File: src/rtl/cache_req_extractor.sv
// AXI AR/AW arbiter feeding the DRAM-cache request FIFO through a one-entry output register.
// Handshake at N -> push at N+1 earliest; fifo_afull_i holds the entry, and ready drops while it is held.
module cache_req_extractor #(
    parameter int ADDR_WIDTH = 64,
    parameter int ID_WIDTH   = 16,
    parameter int INDEX_BITS = 4,
    parameter int INDEX_LSB  = 6,
    parameter int PRIO_MODE  = 0,
    parameter int CNT_WIDTH  = 32,
    localparam int ENTRY_W   = 1 + ID_WIDTH + ADDR_WIDTH
) (
    input  logic                  clk,
    input  logic                  rst_n,
    input  logic [ID_WIDTH-1:0]   arid_i,
    input  logic [ADDR_WIDTH-1:0] araddr_i,
    input  logic                  arvalid_i,
    output logic                  arready_o,
    input  logic [ID_WIDTH-1:0]   awid_i,
    input  logic [ADDR_WIDTH-1:0] awaddr_i,
    input  logic                  awvalid_i,
    output logic                  awready_o,
    output logic [INDEX_BITS-1:0] index_o,
    input  logic                  fifo_afull_i,
    output logic                  fifo_write_en_o,
    output logic [ENTRY_W-1:0]    fifo_data_o,
    output logic [CNT_WIDTH-1:0]  rd_cnt_o,
    output logic [CNT_WIDTH-1:0]  wr_cnt_o
);

    typedef struct packed {
        logic [ADDR_WIDTH-1:0] addr;
        logic [ID_WIDTH-1:0]   id;
        logic                  is_write;
    } entry_t;

    typedef enum logic {S_EMPTY = 1'b0, S_FULL = 1'b1} state_t;

    state_t                r_state;
    entry_t                r_entry;
    logic [INDEX_BITS-1:0] r_index;
    logic                  r_last_aw;
    logic [CNT_WIDTH-1:0]  r_rd_cnt;
    logic [CNT_WIDTH-1:0]  r_wr_cnt;

    logic   w_out_vld;
    logic   w_push;
    logic   w_can_accept;
    logic   w_grant_ar;
    logic   w_grant_aw;
    logic   w_ar_hs;
    logic   w_aw_hs;
    logic   w_hs;
    entry_t w_sel;

    // Gating with rst_n keeps ready and push low during the reset cycle itself.
    assign w_out_vld    = (r_state == S_FULL);
    assign w_push       = rst_n & w_out_vld & ~fifo_afull_i;
    assign w_can_accept = rst_n & (~w_out_vld | w_push);

    assign w_grant_ar = arvalid_i & (~awvalid_i | (PRIO_MODE != 0) | r_last_aw);
    assign w_grant_aw = awvalid_i & ~w_grant_ar;

    assign arready_o = w_can_accept & w_grant_ar;
    assign awready_o = w_can_accept & w_grant_aw;
    assign w_ar_hs   = arvalid_i & arready_o;
    assign w_aw_hs   = awvalid_i & awready_o;
    assign w_hs      = w_ar_hs | w_aw_hs;

    always_comb begin
        w_sel.is_write = w_grant_aw;
        w_sel.id       = w_grant_aw ? awid_i   : arid_i;
        w_sel.addr     = w_grant_aw ? awaddr_i : araddr_i;
    end

    always_ff @(posedge clk) begin
        if (!rst_n) begin
            r_state   <= S_EMPTY;
            r_entry   <= '0;
            r_index   <= '0;
            r_last_aw <= 1'b1;
            r_rd_cnt  <= '0;
            r_wr_cnt  <= '0;
        end else begin
            case (r_state)
                S_EMPTY: if (w_hs) r_state <= S_FULL;
                S_FULL:  if (w_push && !w_hs) r_state <= S_EMPTY;
            endcase
            if (w_hs) begin
                r_entry   <= w_sel;
                r_index   <= w_sel.addr[INDEX_LSB +: INDEX_BITS];
                r_last_aw <= w_grant_aw;
            end
            if (w_ar_hs && (r_rd_cnt != '1)) r_rd_cnt <= r_rd_cnt + CNT_WIDTH'(1);
            if (w_aw_hs && (r_wr_cnt != '1)) r_wr_cnt <= r_wr_cnt + CNT_WIDTH'(1);
        end
    end

    assign fifo_write_en_o = w_push;
    assign fifo_data_o     = r_entry;
    assign index_o         = r_index;
    assign rd_cnt_o        = r_rd_cnt;
    assign wr_cnt_o        = r_wr_cnt;

endmodule

File: config.mk
export PLATFORM = ihp-sg13g2
export DESIGN_NAME = cache_req_extractor
export DESIGN_NICKNAME = d
export VERILOG_FILES = /design/src/rtl/cache_req_extractor.sv
export SDC_FILE = /design/constraint.sdc
export NUM_CORES = 1
export LEC_CHECK = 0
export ABC_AREA = 0
export BUFFER_PORTS_ARGS = -buffer_cell sg13g2_buf_2
export CORE_MARGIN = 17
export CORE_UTILIZATION = 47
export CTS_CLUSTER_SIZE = 6
export DETAILED_ROUTE_END_ITERATION = 10
export PLACE_DENSITY = 0.79
export SYNTH_ARGS = -nofsm -noshare
export SYNTH_HDL_FRONTEND = slang
export SYNTH_SLANG_ARGS = --single-unit
File: constraint.sdc
create_clock -name clk -period 1.18 [get_ports clk]
set_input_delay 0.118 -clock clk [delete_from_list [all_inputs] [get_ports clk]]
set_output_delay 0.118 -clock clk [all_outputs]
set_load 0.01 [all_outputs]
-- Word level (Yosys, flattened, before mapping)
Cells that the tools add are included.
- order comparisons: 0
- shifts and indexed selects: 0
- add/sub/neg operators: 2
- multipliers: 0
- mux-type cells: 5
- reductions and logical operators: 4
- eq/ne operators: 2
- bitwise gates (word level): 16
- divide/modulo/power cells: 0
- operators with widths (kind ; count):
    32-bit by 1-bit adder with 32-bit output, second input constant ; 2
    64-bit two-way mux ; 1
    32-bit != test, second input constant ; 2
    16-bit two-way mux ; 1
    1-bit bitwise AND ; 9
    1-bit inverter ; 4
    1-bit logical AND ; 3
    1-bit bitwise OR ; 3
    1-bit two-way mux ; 2
    1-bit case mux with 2 select lines ; 1
    1-bit zero test ; 1
- memory bits (writable): 0
- memories kept: 0
- input bits: 165
- output and inout bits: 152
- word-level logic and storage cells: 37
- bits in latches: 0
- bits in registers: 151
- ROM bits: 0

-- Depth between registers and ports, before layout
Gate-level depths: netlist of the first run.
- depth in word-level cells: 12
- gate-level depth with buffers: 11
- gate-level depth less buffers: 7

-- Least setup slack after synthesis of the first run
No wires, ideal clock.
- path type: register to register
- start point: register r_rd_cnt[1], in the netlist rd_cnt_o[1]
- end point: register r_rd_cnt[17], in the netlist rd_cnt_o[17]
- setup slack: -175 ps
- data arrival time: 1234 ps
- required time: 1058 ps
- path buffers: 2
- stages on the path, launching flop included: 8
- library setup time: 122 ps
- clock period less this slack: 1355 ps
- cells stage by stage: dfrbpq_1 and4_1 buf_2 nand3_1 or4_1 buf_2 nor4_2 mux2_1
- word-level cells in the longest chain between the ends: 2
- elaborated cells between the ends (all ways): 3
- classes of those cells: 1 x add/sub; 1 x eq/ne; 1 x reduce/logical
- ends and longest elaborated chain (what ; RTL line ; source):
    start: declaration ; 42 ; logic [CNT_WIDTH-1:0] r_rd_cnt;
    start signal: assignment ; 93 ; if (w_ar_hs && (r_rd_cnt != '1)) r_rd_cnt <= r_rd_cnt + CNT_WIDTH'(1);
    parallel branches: the longest is 2 deep, another holds 32-bit by 1-bit adder with 32-bit output ; -- ;
Several ways; the timed one is not identified.
A chain may end at the register's enable or synchronous reset.

-- Final worst setup path of the first run
- start point: register r_wr_cnt[9], in the netlist wr_cnt_o[9]
- end point: register r_wr_cnt[16], in the netlist wr_cnt_o[16]
- word-level cells in the longest chain between the ends: 2
- elaborated cells between the ends (all ways): 3
- classes of those cells: 1 x add/sub; 1 x eq/ne; 1 x reduce/logical
- ends and longest elaborated chain (what ; RTL line ; source):
    start: declaration ; 43 ; logic [CNT_WIDTH-1:0] r_wr_cnt;
    start signal: assignment ; 94 ; if (w_aw_hs && (r_wr_cnt != '1)) r_wr_cnt <= r_wr_cnt + CNT_WIDTH'(1);
    parallel branches: the longest is 2 deep, another holds 32-bit by 1-bit adder with 32-bit output ; -- ;
Several ways; the timed one is not identified.

==> summary by stage, run 1 <==
Status
The flow ran to the end, but the final reports show violations. The checks that failed: fanout limit, setup timing.

Synth
The area of the mapped netlist is 15100 um^2. The synthesized area divided by synthesized cell count is 16.6 um^2. The number of warnings printed during yosys synthesis is 1. In this run, synthesis produced a sequential element count of 147. Of the synthesized area, sequential elements account for 0.477. The cell count after synthesis came out at 909. The distinct cell type count of the synthesized netlist is 30.

Pwr
Of the total power, combinational logic draws 0.128. The static leakage is 665 nW. Power comes to 15.0 mW. The cell area power density is 617 nW/um^2. The share of total power dissipated in the clock network is 0.392. VDD sags by at most 8290 uV.

The sequential cell fraction of total power is 0.480. The switching power is 2.80 mW. Of the total power, the share spent switching nets is 0.187. The internal power of the cells totals 12.2 mW.

GRT
The number of global-route vias before repair is 8905. The largest net degree at the start of global routing is 17. The total congestion overflow after global routing is 0. The first global-routing pass estimated 62700 um of wire.

The initial antenna violation count came to 0. For this run, the total global-route usage over all layers was measured as 0.120.

Placed design
The count of port buffers added during placement is 316. The setup slack at placement is -0.155 ns. Including well taps, the total number of placed cells is 1517. The congestion estimate from routability-driven global placement came to 0.640. Once placement finished, the instance area stood at 20700 um^2. The total half-perimeter wirelength after legalization and detailed placement is 32800 um.

Worst setup path
The critical path crosses 7 cells after its start point. The endpoint identified for the worst register-to-register timing path is wr_cnt_o[16]. The delay of the slowest cell on the worst path is 0.22 ns. STA puts the critical path data arrival time at 1.61 ns. Among cell families on the critical path, the largest total delay comes from simple AND/OR/NAND/NOR gates. The highest net fanout along the worst path is 5. The start-to-end type of the worst setup path is reg -> reg. Traced cell by cell, the critical path runs through nand4_1 -> nor3_2 -> buf_1 -> nand3_1 -> buf_4 -> nor4_2 -> mux2_1. STA classifies the critical path endpoint as a flip-flop. The critical-path cell with the highest stage delay is sg13g2_nand4_1.

The data required time of the worst path is 1.43 ns. The count of cells along the worst register-to-register path is 7. The worst register-to-register path begins at wr_cnt_o[9]. The reg2reg setup slack is -0.18 ns. STA classifies the critical path startpoint as a flip-flop.

The critical path contains buffers and inverters numbering 2 combined.

Worst hold path
The path with the worst hold slack has its endpoint at fifo_data_o[47]. The worst hold path begins at araddr_i[30]. The path class of the tightest hold or removal check is in -> reg. The instance count along the most critical hold path is 4.

CTS
CTS saw 147 sinks. The insertion delay to the later sink of the worst-skew pair is 0.37 ns. TritonCTS built the clock tree. The maximum number of buffers from clock root to sink is 3. The CTS clock-pin slew for the worst setup and hold paths is 0.03 ns. The deepest level of the CTS H-tree is 5. Counting the buffers created by CTS gives 49.

The tree is rooted in a sg13g2_buf_8.

Final layout
The repair_antennas step left the layout with diodes totalling 0. After the flow finishes, the layout carries non-filler instances totaling 1633. Of the cells placed in the final design, the portion with a size suffix greater than 1 is 0.389. The number of inserted filler cells in the final layout is 1177. The final non-filler cell area is 24300 um^2. The end-of-flow core utilization is 0.783. The number of nets in the final layout is 1787. From synthesis to final layout, the design area changed by 61.0%.

Floorplan
The overall die width is 213 um. The total core area is 31000 um^2. The die covers 45500 um^2.

The number of tap instances is 0. The cell row count is 46. The floorplan die height is 213 um.

For this configuration, the core starts out at a cell density of 0.486. In this run the count of I/O pins placed on the die edge is 317.

STA
The count of pins over their slew limit is 0. The tightest hold path in the finished design has a slack of 0.0259 ns. The number of hold violations in the final report was 0. For the pin with the worst max-slew slack, the measured transition is 0.290 ns. Static timing analysis puts the maximum clock frequency at 0.734 GHz. After routing, the total negative slack on setup checks comes to -9.72 ns. The final cycle utilization of the critical path is 1.15. In the post-route analysis, the smallest setup slack over all paths is -0.182 ns. Headroom to the max-slew limit came out at 0.885. The routed design could run at a clock period as short as 1.36 ns. Between clock sinks in the finished design, the worst skew comes to 0.00646 ns. The number of max-fanout violations in the final report was 1. The setup violation total in the final timing report is 138. Setup repair after global routing could not meet its margin everywhere.

Detailed routing
The detailed-route wire length per cell is 27.5 um. The routed design has 44900 um of wire. The number of DRC markers after the initial detailed-route iteration is 531.

The first-pass iteration count of the detailed router is 4. Detailed routing inserted a total of 9183 vias. For this run, design rule violations remaining after detail routing come to 0.

The number of vias per cell after detailed routing is 5.62. In this run the remaining antenna-violating nets after routing total 0.

Job
Across the run, the number of max-cap violations was 0.
## how the worst max path moves through the flow
stage	from	end
detailed placement	r_state	fifo_data_o[58]
global placement	rd_cnt_o[9]	rd_cnt_o[30]
CTS	r_last_aw	awready_o
floorplan	rd_cnt_o[2]	rd_cnt_o[17]
finish	wr_cnt_o[9]	wr_cnt_o[16]
global route	wr_cnt_o[10]	wr_cnt_o[24]
## area by class of cell
class / count / area, um^2 / share of cell area
multi-input combinational: 645 / 7510 / 0.309
clock inverter: 13 / 70.8 / 0.00291
sequential: 147 / 7240 / 0.298
clock buffer: 49 / 1500 / 0.0619
inverter: 26 / 160 / 0.00657
tie: 147 / 1070 / 0.0439
timing repair buffer: 606 / 6750 / 0.278
## layer usage
| layer | track usage | vias to the layer above | routed length (um) |
|---|---|---|---|
| Metal4 | 0.00389 | 0 | 2450 |
| Metal2 | 0.319 | 4260 | 24600 |
| Metal5 | 0 | - | 0 |
| Metal1 | - | 4608 | - |
| Metal3 | 0.175 | 315 | 17800 |
## worst min-delay path, delay by kind of cell
family	cells	cell delay [ns]
mux	1	0.11
buf+inv	1	0.06
simple gates	2	0.07
## sequential cells by signal (all words and copies together) (netlist names)
register	cells
r_state	1
rd_cnt_o	32
wr_cnt_o	32
fifo_data_o	81
r_last_aw	1
## power by group through the flow
stage          Sequential [mW]  Combinational [mW]  Clock [mW]
2_1_floorplan             7.28               0.687           0
5_1_grt                   7.22                2.05        6.13
6_report                  7.20                1.92        5.87
4_1_cts                   7.19                1.63        5.87
3_5_place_dp              7.25                1.51           0
3_3_place_gp              7.24                1.48           0
## logic make-up after synthesis
logic type	Yosys count	synth area share
AOI/OAI and AO/OA	65	0.0402
xor gates and xnor gates	1	0.000962
buffers and inverters	116	0.0648
DFF	147	0.477
muxes	107	0.129
other	1	0.000481
and+or+nand+nor	472	0.288
## cell usage in the layout (no fill, tap or decap), types with 24 or more instances in the layout
cell type / n
sg13g2_or3_1: 26
sg13g2_buf_2: 352
sg13g2_nand3_1: 24
sg13g2_nor2_1: 70
sg13g2_buf_1: 165
sg13g2_nor3_1: 145
sg13g2_o21ai_1: 31
sg13g2_nor3_2: 40
sg13g2_dfrbpq_1: 127
sg13g2_buf_16: 37
sg13g2_buf_8: 79
sg13g2_nor2_2: 54
sg13g2_inv_1: 37
sg13g2_tiehi: 147
sg13g2_and2_1: 28
sg13g2_mux2_1: 107
## Yosys cell counts, drive strengths merged
cell / instances / area, um^2
a221oi: 3 / 43.5
nor2: 124 / 900
nand3: 24 / 218
mux2: 107 / 1940
nand4: 22 / 240
nand2: 25 / 185
o21ai: 31 / 281
tiehi: 1 / 7.26
dfrbpq: 147 / 7200
nand2b: 2 / 18.1
nor4: 11 / 174
a21oi: 31 / 281
or3: 26 / 330
nor3: 185 / 1700
nor2b: 5 / 45.4
and3: 4 / 50.8
and4: 10 / 147
buf: 90 / 833
inv: 26 / 145
or4: 5 / 72.6
xnor2: 1 / 14.5
and2: 29 / 263
## repair_timing
| action | in CTS | in global routing |
|---|---|---|
| endpoints found under the hold margin | 1 | 1 |
| gates resized for setup | 73 | 161 |
| endpoints found under the setup margin | 141 | 148 |
| pin swaps | 58 | 79 |
| setup buffers | 34 | 30 |
| hold buffers | 1 | 1 |
(Power assumes the default switching activity.)
==> inputs of run 2 (changes only) <==
Settings changed: CELL_PAD_IN_SITES_DETAIL_PLACEMENT set to 0, CELL_PAD_IN_SITES_GLOBAL_PLACEMENT set to 2, CORE_UTILIZATION 47 to 30, PLACE_DENSITY 0.79 to not set, PLACE_DENSITY_LB_ADDON set to 0.1.
==> run 2 against run 1 <==
  * The flow still finishes with violations (fanout limit, setup timing)
  * Flip-flop and latch count unchanged
  * Sequential power about the same
  * Cell count is 0.37% higher
  * Highest routed layer unchanged
==> summary by stage, run 2 (synthesis gave the netlist of run 1 again) <==
Status
The run finished, with violations left. The final reports fail on fanout limit, setup timing.

Detailed routing
The detailed-route wire length per cell is 26.2 um. The DRC violations left is 0. Before antenna repair, the detailed router went through 6 iterations. In this run the remaining antenna-violating nets after routing total 0. The count of vias placed by the detailed router is 8382.

In this run, the number of DRC markers left after iteration 0 of detailed routing was 323. The number of vias per cell after detailed routing is 5.11. The wire length reported by the detailed router is 43000 um.

STA
For the final database, setup skew stands at 0.00776 ns. For the final routed database, the setup TNS stands at -9.46 ns. The number of hold violations in the final report is 0. The count of pins over their slew limit is 0. After layout, the worst setup slack is -0.166 ns. The timing-limited maximum frequency is 0.743 GHz. The transition time of the tightest slew-check pin is 0.215 ns.

The number of max-fanout violations in the final report is 1. Setup repair after global routing could not meet its margin everywhere. Setup violations remaining at the end of the flow were counted as 144.

The minimum clock period is 1.35 ns. Dividing the final minimum period by the clock period gives 1.14. The worst slew slack as a fraction of its limit is 0.914.

Worst setup path
The start-to-end type of the worst setup path is reg -> reg. The reg2reg setup slack is -0.17 ns. STA classifies the critical path startpoint as a flip-flop. The delay of the slowest cell on the worst path is 0.22 ns. The element type at the critical path end is a flip-flop. Of all nets on the critical path, the largest fanout is 5. Counting stages on the worst path, the most repeated cell is sg13g2_buf_2. The signal on the critical path passes through nand4_1 -> buf_2 -> nor3_2 -> buf_2 -> and4_2 -> buf_2 -> buf_8 -> nand3_1 -> mux2_1.

The slowest stage of the critical path belongs to the cell sg13g2_and4_2. At the worst endpoint, the required time is 1.44 ns. The critical path data arrival time is 1.60 ns.

Placed design
During placement, the flow inserted port buffers numbering 316. OpenSTA, run right after detailed placement, puts the worst setup slack at -0.189 ns. Detailed placement finished with a half-perimeter wire length of 33900 um. The total cell area at the placement stage is 20700 um^2. The global placement routability congestion is 0.565.

Floorplan
The I/O pin count is 317. Measured along the x axis, the die boundary spans 258 um. The cell row count is 58. The floorplan die height is 258 um. The flow inserted 0 tap cells. The die covers 66700 um^2. The initial standard-cell utilization of the core is 0.308. The core region is 49000 um^2.

GRT
The first global-routing pass estimated 62800 um of wire. Entering global routing, the biggest net connects 17 pins. The initial antenna violation count is 0. After global routing the overflow that remains totals 0. The global-route total usage across every layer is 0.0819. The number of global-route vias before repair is 9188.

Final layout
Once layout is done, the placed cells without fillers occupy 24300 um^2. The synthesis-to-finish area growth is 60.8%. In the layout the commonest cells are 359 x sg13g2_buf_2, 166 x sg13g2_buf_1, 147 x sg13g2_tiehi, 140 x sg13g2_nor3_1, 126 x sg13g2_dfrbpq_1.

The number of inserted filler cells in the final layout is 2972. After the last flow step, the layout net total stands at 1793. The end-of-flow core utilization is 0.495.

The fraction of layout cells with a size suffix above 1 is 0.378. The register with the most flip-flops in the layout has 81 of them. The combined flip-flop and latch cell area is 7240 um^2. The leading cell type in the layout, fill and taps excluded is sg13g2_buf_2. The number of antenna repair diodes is 0.

The multi-input gate area in the final layout is 7450 um^2.

Pwr
The share of total power in the clock network is 0.397. Internal power comes to 12.2 mW. Dividing total power by cell area gives a power density of 616 nW/um^2.

The switching power is 2.79 mW. Of the total power, the share spent switching nets is 0.186. VDD sags by at most 10400 uV. The sequential cell fraction of total power is 0.481.

The share of total power in combinational logic is 0.122. The analysis attributes to cell leakage a power of 1710 nW.

CTS
TritonCTS built the clock tree. After clock tree synthesis, the clock-pin slew on the worst setup and hold paths is 0.03 ns. The insertion delay to the later sink of the worst-skew pair is 0.37 ns. The maximum number of buffers from clock root to sink is 3. The total of hold buffers inserted after clock tree synthesis is 0. The clock net in this run drives a total of 147 sinks. In this run, CTS created clock tree buffers numbering 49.

The H-tree generated during clock tree synthesis spans 5 levels. In this run the clock root is driven by a sg13g2_buf_8.

Job
The max-cap check violation count is 0.

Worst hold path
The min-delay analysis places its worst path in the category in -> reg.
run 2: worst max-delay path: cells and delay by family (launching register included):
family,cells,cell delay [ns]
buf+inv,4,0.39
mux,1,0.15
simple gates,4,0.52
flops,1,0.18
run 2: repair_timing:
action,in CTS,in global routing
setup buffers,26,33
resized for setup,114,109
pin swaps,48,53
setup endpoints to repair,142,147
run 2: per-stage QoR:
step	std cells	total power, mW	hold WS, ns
6_report	1639	14.9	0.0341
2_1_floorplan	1055	7.96	0.251
3_3_place_gp	1534	8.72	0.322
4_1_cts	1620	14.9	0.00290
3_5_place_dp	1534	8.72	0.328
5_1_grt	1639	15.4	0.00784
run 2: worst paths after layout:
kind	start	end	cells after the start
setup / recovery	wr_cnt_o[11]	wr_cnt_o[24]	9
hold / removal	araddr_i[34]	fifo_data_o[51]	4
setup reg to reg	wr_cnt_o[11]	wr_cnt_o[24]	9
hold reg to reg	fifo_data_o[0]	fifo_data_o[0]	2
run 2: layer usage:
| layer | wire length [um] | track usage | share of wire | vias up |
|---|---|---|---|---|
| Metal1 | - | - | - | 4622 |
| Metal2 | 22800 | 0.193 | 0.53 | 3709 |
| Metal3 | 19900 | 0.139 | 0.46 | 51 |
| Metal4 | 281 | 0 | 0.0065 | 0 |
| Metal5 | 0 | 0 | 0 | - |
run 2: layout make-up:
cell class / count / share of cell area
multi-input cells: 645 / 0.307
clock buffers: 49 / 0.0620
tie cells: 147 / 0.0439
inverters: 26 / 0.00658
clock inverters: 13 / 0.00292
repair buffers: 612 / 0.280
flip-flops and latches: 147 / 0.298
run 2: power by group through the flow:
stage	Clock, mW	Sequential (mW)	Combinational (mW)
floorplan	0	7.28	0.687
global placement	0	7.23	1.49
detailed placement	0	7.24	1.48
CTS	6.03	7.19	1.67
global route	6.26	7.21	1.99
finish	5.93	7.18	1.83
==> inputs of run 3 (changes only) <==
Settings changed: BUFFER_PORTS_ARGS -buffer_cell sg13g2_buf_2 to not set, CORE_UTILIZATION 30 to 43, DONT_BUFFER_PORTS set to 1.
Clock period 1.18 ns to 1.6 ns, I/O delays scaled along.
==> run 3 against run 2 <==
  * The flow finishes with violations (fanout limit)
  * Via count fell by 15%
  * Hold slack got worse by 0.013 ns
  * Maximum frequency fell by 11%
  * Non-clock buffer count fell by 438
  * Worst setup slack improved by 0.26 ns
  * Cell count fell by 27%
  * Sequential power fell by 25%
==> summary by stage, run 3 (synthesis gave the netlist of run 1 again) <==
Status
The run finished, with violations left. The final reports fail on fanout limit.

Worst setup path
In this run the critical register-to-register path is captured at wr_cnt_o[4]. The data required time of the worst path is 1.85 ns. In this design, the largest share of critical-path delay is due to simple AND/OR/NAND/NOR gates. The worst flop-to-flop path startpoint is wr_cnt_o[18]. The start-to-end type of the worst setup path is reg -> reg. The signal on the critical path passes through nand4_1 -> buf_1 -> nor4_1 -> and4_1 -> buf_2 -> nor3_1 -> mux2_1.

Among all stages on the critical path, the largest delay is contributed by sg13g2_dfrbpq_1. The number of cells on the worst reg-to-reg path is 7. The reg2reg setup slack is 0.09 ns. The critical path buffer and inverter count is 2. The critical path data arrival time is 1.76 ns. The highest net fanout along the worst path is 8. The launching element type of the critical path is a flip-flop. The delay of the slowest cell on the worst path is 0.26 ns.

The worst setup path is captured at a flip-flop.

Detailed routing
The number of DRC markers after the initial detailed-route iteration is 313. The Metal2 routed wirelength after detailed routing is 19100 um. The final layout contains routed wiring with a total length of 37200 um. The DRC violations left is 0. The number of vias per cell after detailed routing is 5.96. For this run, the detailed router's first-pass iteration total came to 4. Dividing the detail-routed wire length by the instance count gives 31.0 um. The detail route stage leaves a number of antenna-violating nets equal to 0. Detailed routing placed a total of 17400 um of wire on Metal3.

Across all layers, the routed design uses 7153 vias. The routed design uses 653 um of Metal4 wire.

GRT
After global routing the overflow that remains totals 0. The initial antenna violation count is 0. The global-route total usage across every layer is 0.0992. The number of global-route vias before repair is 7521. The wire length of the first global-routing pass is 55100 um. Entering global routing, the biggest net connects 19 pins.

CTS
After clock tree synthesis, the clock-pin slew on the worst setup and hold paths is 0.03 ns. The cell sitting at the root of the clock tree is a sg13g2_buf_8. The H-tree was split into 5 levels. The total clock sinks is 147. The longest clock path from root to sink contains 3 buffers. At the later pin of the worst-skew pair, clock insertion delay measures 0.37 ns.

Counting the buffers created by CTS gives 49. The CTS tree is built.

Placed design
The total half-perimeter wirelength after legalization and detailed placement is 29800 um. The global placement routability congestion is 0.619. The count of port buffers added during placement is 0.

Floorplan
The number of tap instances is 0. The die covers 49000 um^2. The cell row count is 49. The overall die width is 221 um. The floorplan step set the die height to 221 um. The initial utilization of the core area, before any placement, comes to 0.436. The floorplan step defined a core boundary enclosing 34600 um^2. 317 I/O pins were placed.

Pwr
In this run the power density over the cells is 554 nW/um^2. The total power after layout is 10.5 mW. VDD sags by at most 8430 uV. Summed over all cells, the static leakage comes to 1080 nW.

Final layout
The leading cell type in the layout, fill and taps excluded is sg13g2_nor3_1. The sequential cells in the finished layout cover a total of 7200 um^2. The number of nets in the final layout is 1355. At the end of the flow the core is filled with cells to 0.546. The flip-flop count of the largest register, all copies and words added is 81.

Fill cells in the final layout number 1953. The synthesis-to-finish area growth is 25.1%. The fraction of layout cells with a size suffix above 1 is 0.0849. The multi-input gate area in the final layout is 6940 um^2.

In the layout the commonest cells are 180 x sg13g2_nor3_1, 147 x sg13g2_tiehi, 146 x sg13g2_dfrbpq_1, 122 x sg13g2_nor2_1, 118 x sg13g2_buf_1. 0 antenna diodes ended up in the layout.

Worst hold path
The path with the worst hold slack has its endpoint at fifo_data_o[50]. The startpoint of the worst hold path is awaddr_i[33]. The worst hold path passes through 3 cells.

The tightest min-delay check is of the in -> reg type.

STA
The minimum clock period is 1.51 ns. The count of pins over their slew limit is 0. Dividing the final minimum period by the clock period gives 0.943. The setup violation total in the final timing report is 0.

The transition time of the tightest slew-check pin is 0.308 ns. The tightest hold margin is 0.0212 ns. The number of max-fanout violations in the final report is 1. The timing-limited maximum frequency is 0.663 GHz. The number of hold violations in the final report is 0. The worst slew slack as a fraction of its limit is 0.877. The final setup skew is 0.00530 ns.

Job
The max-cap check violation count is 0.
[run 3: worst reg2reg max path, stage by stage (launching register included)]
cell and delay, ns:
sg13g2_dfrbpq_1 0.26, sg13g2_nand4_1 0.18, sg13g2_buf_1 0.11, sg13g2_nor4_1 0.25, sg13g2_and4_1 0.26, sg13g2_buf_2 0.14, sg13g2_nor3_1 0.06, sg13g2_mux2_1 0.13
[run 3: layout make-up]
type,count,share of cell area
multi-input cells,645,0.368
clock inverters,13,0.00375
clock buffers,49,0.0797
inverters,26,0.00769
tie cells,147,0.0565
flip-flops and latches,147,0.382
repair buffers,174,0.103
[run 3: routing by layer]
metal / part of all wire / GRT usage
Metal2: 0.51 / 0.239
Metal5: 0 / 0
Metal4: 0.018 / 0.000718
Metal3: 0.47 / 0.164
[run 3: repair_timing]
| action | 4_1_cts | 5_1_grt |
|---|---|---|
| gates resized for setup | 6 | 7 |
| endpoints found under the setup margin | 21 | 23 |
| endpoints found under the hold margin | 25 | 2 |
| pin swaps | 2 | 4 |
| setup buffers | 1 | 8 |
| hold buffers | 18 | 4 |
[run 3: worst max path at each step]
stage | from | to | slack (ns) | cells past startpoint
floorplan | rd_cnt_o[1] | rd_cnt_o[17] | 0.24 | 7
CTS | r_last_aw | fifo_data_o[4] | 0.01 | 14
detailed placement | r_state | fifo_data_o[25] | -0.03 | 8
global placement | r_state | fifo_data_o[49] | 0.01 | 8
finish | wr_cnt_o[18] | wr_cnt_o[4] | 0.09 | 7
global route | r_state | arready_o | -0.002 | 6
[run 3: through the flow]
step / setup WS [ns] / TNS, ns / area, um^2 / std cells
after floorplan: 0.245 / 0 / 16200 / 1055
after global placement: 0.0122 / 0 / 16800 / 1106
after detailed placement: -0.0274 / -0.211 / 16800 / 1106
after CTS: 0.0142 / 0 / 18700 / 1187
after global routing: -0.00187 / -0.00187 / 18900 / 1201
final: 0.0915 / 0 / 18900 / 1201
[run 3: report_power, final]
group / switching, mW / total [mW] / internal (mW)
Sequential: 0.170 / 5.40 / 5.23
Clock: 1.30 / 4.28 / 2.99
Combinational: 0.379 / 0.774 / 0.395
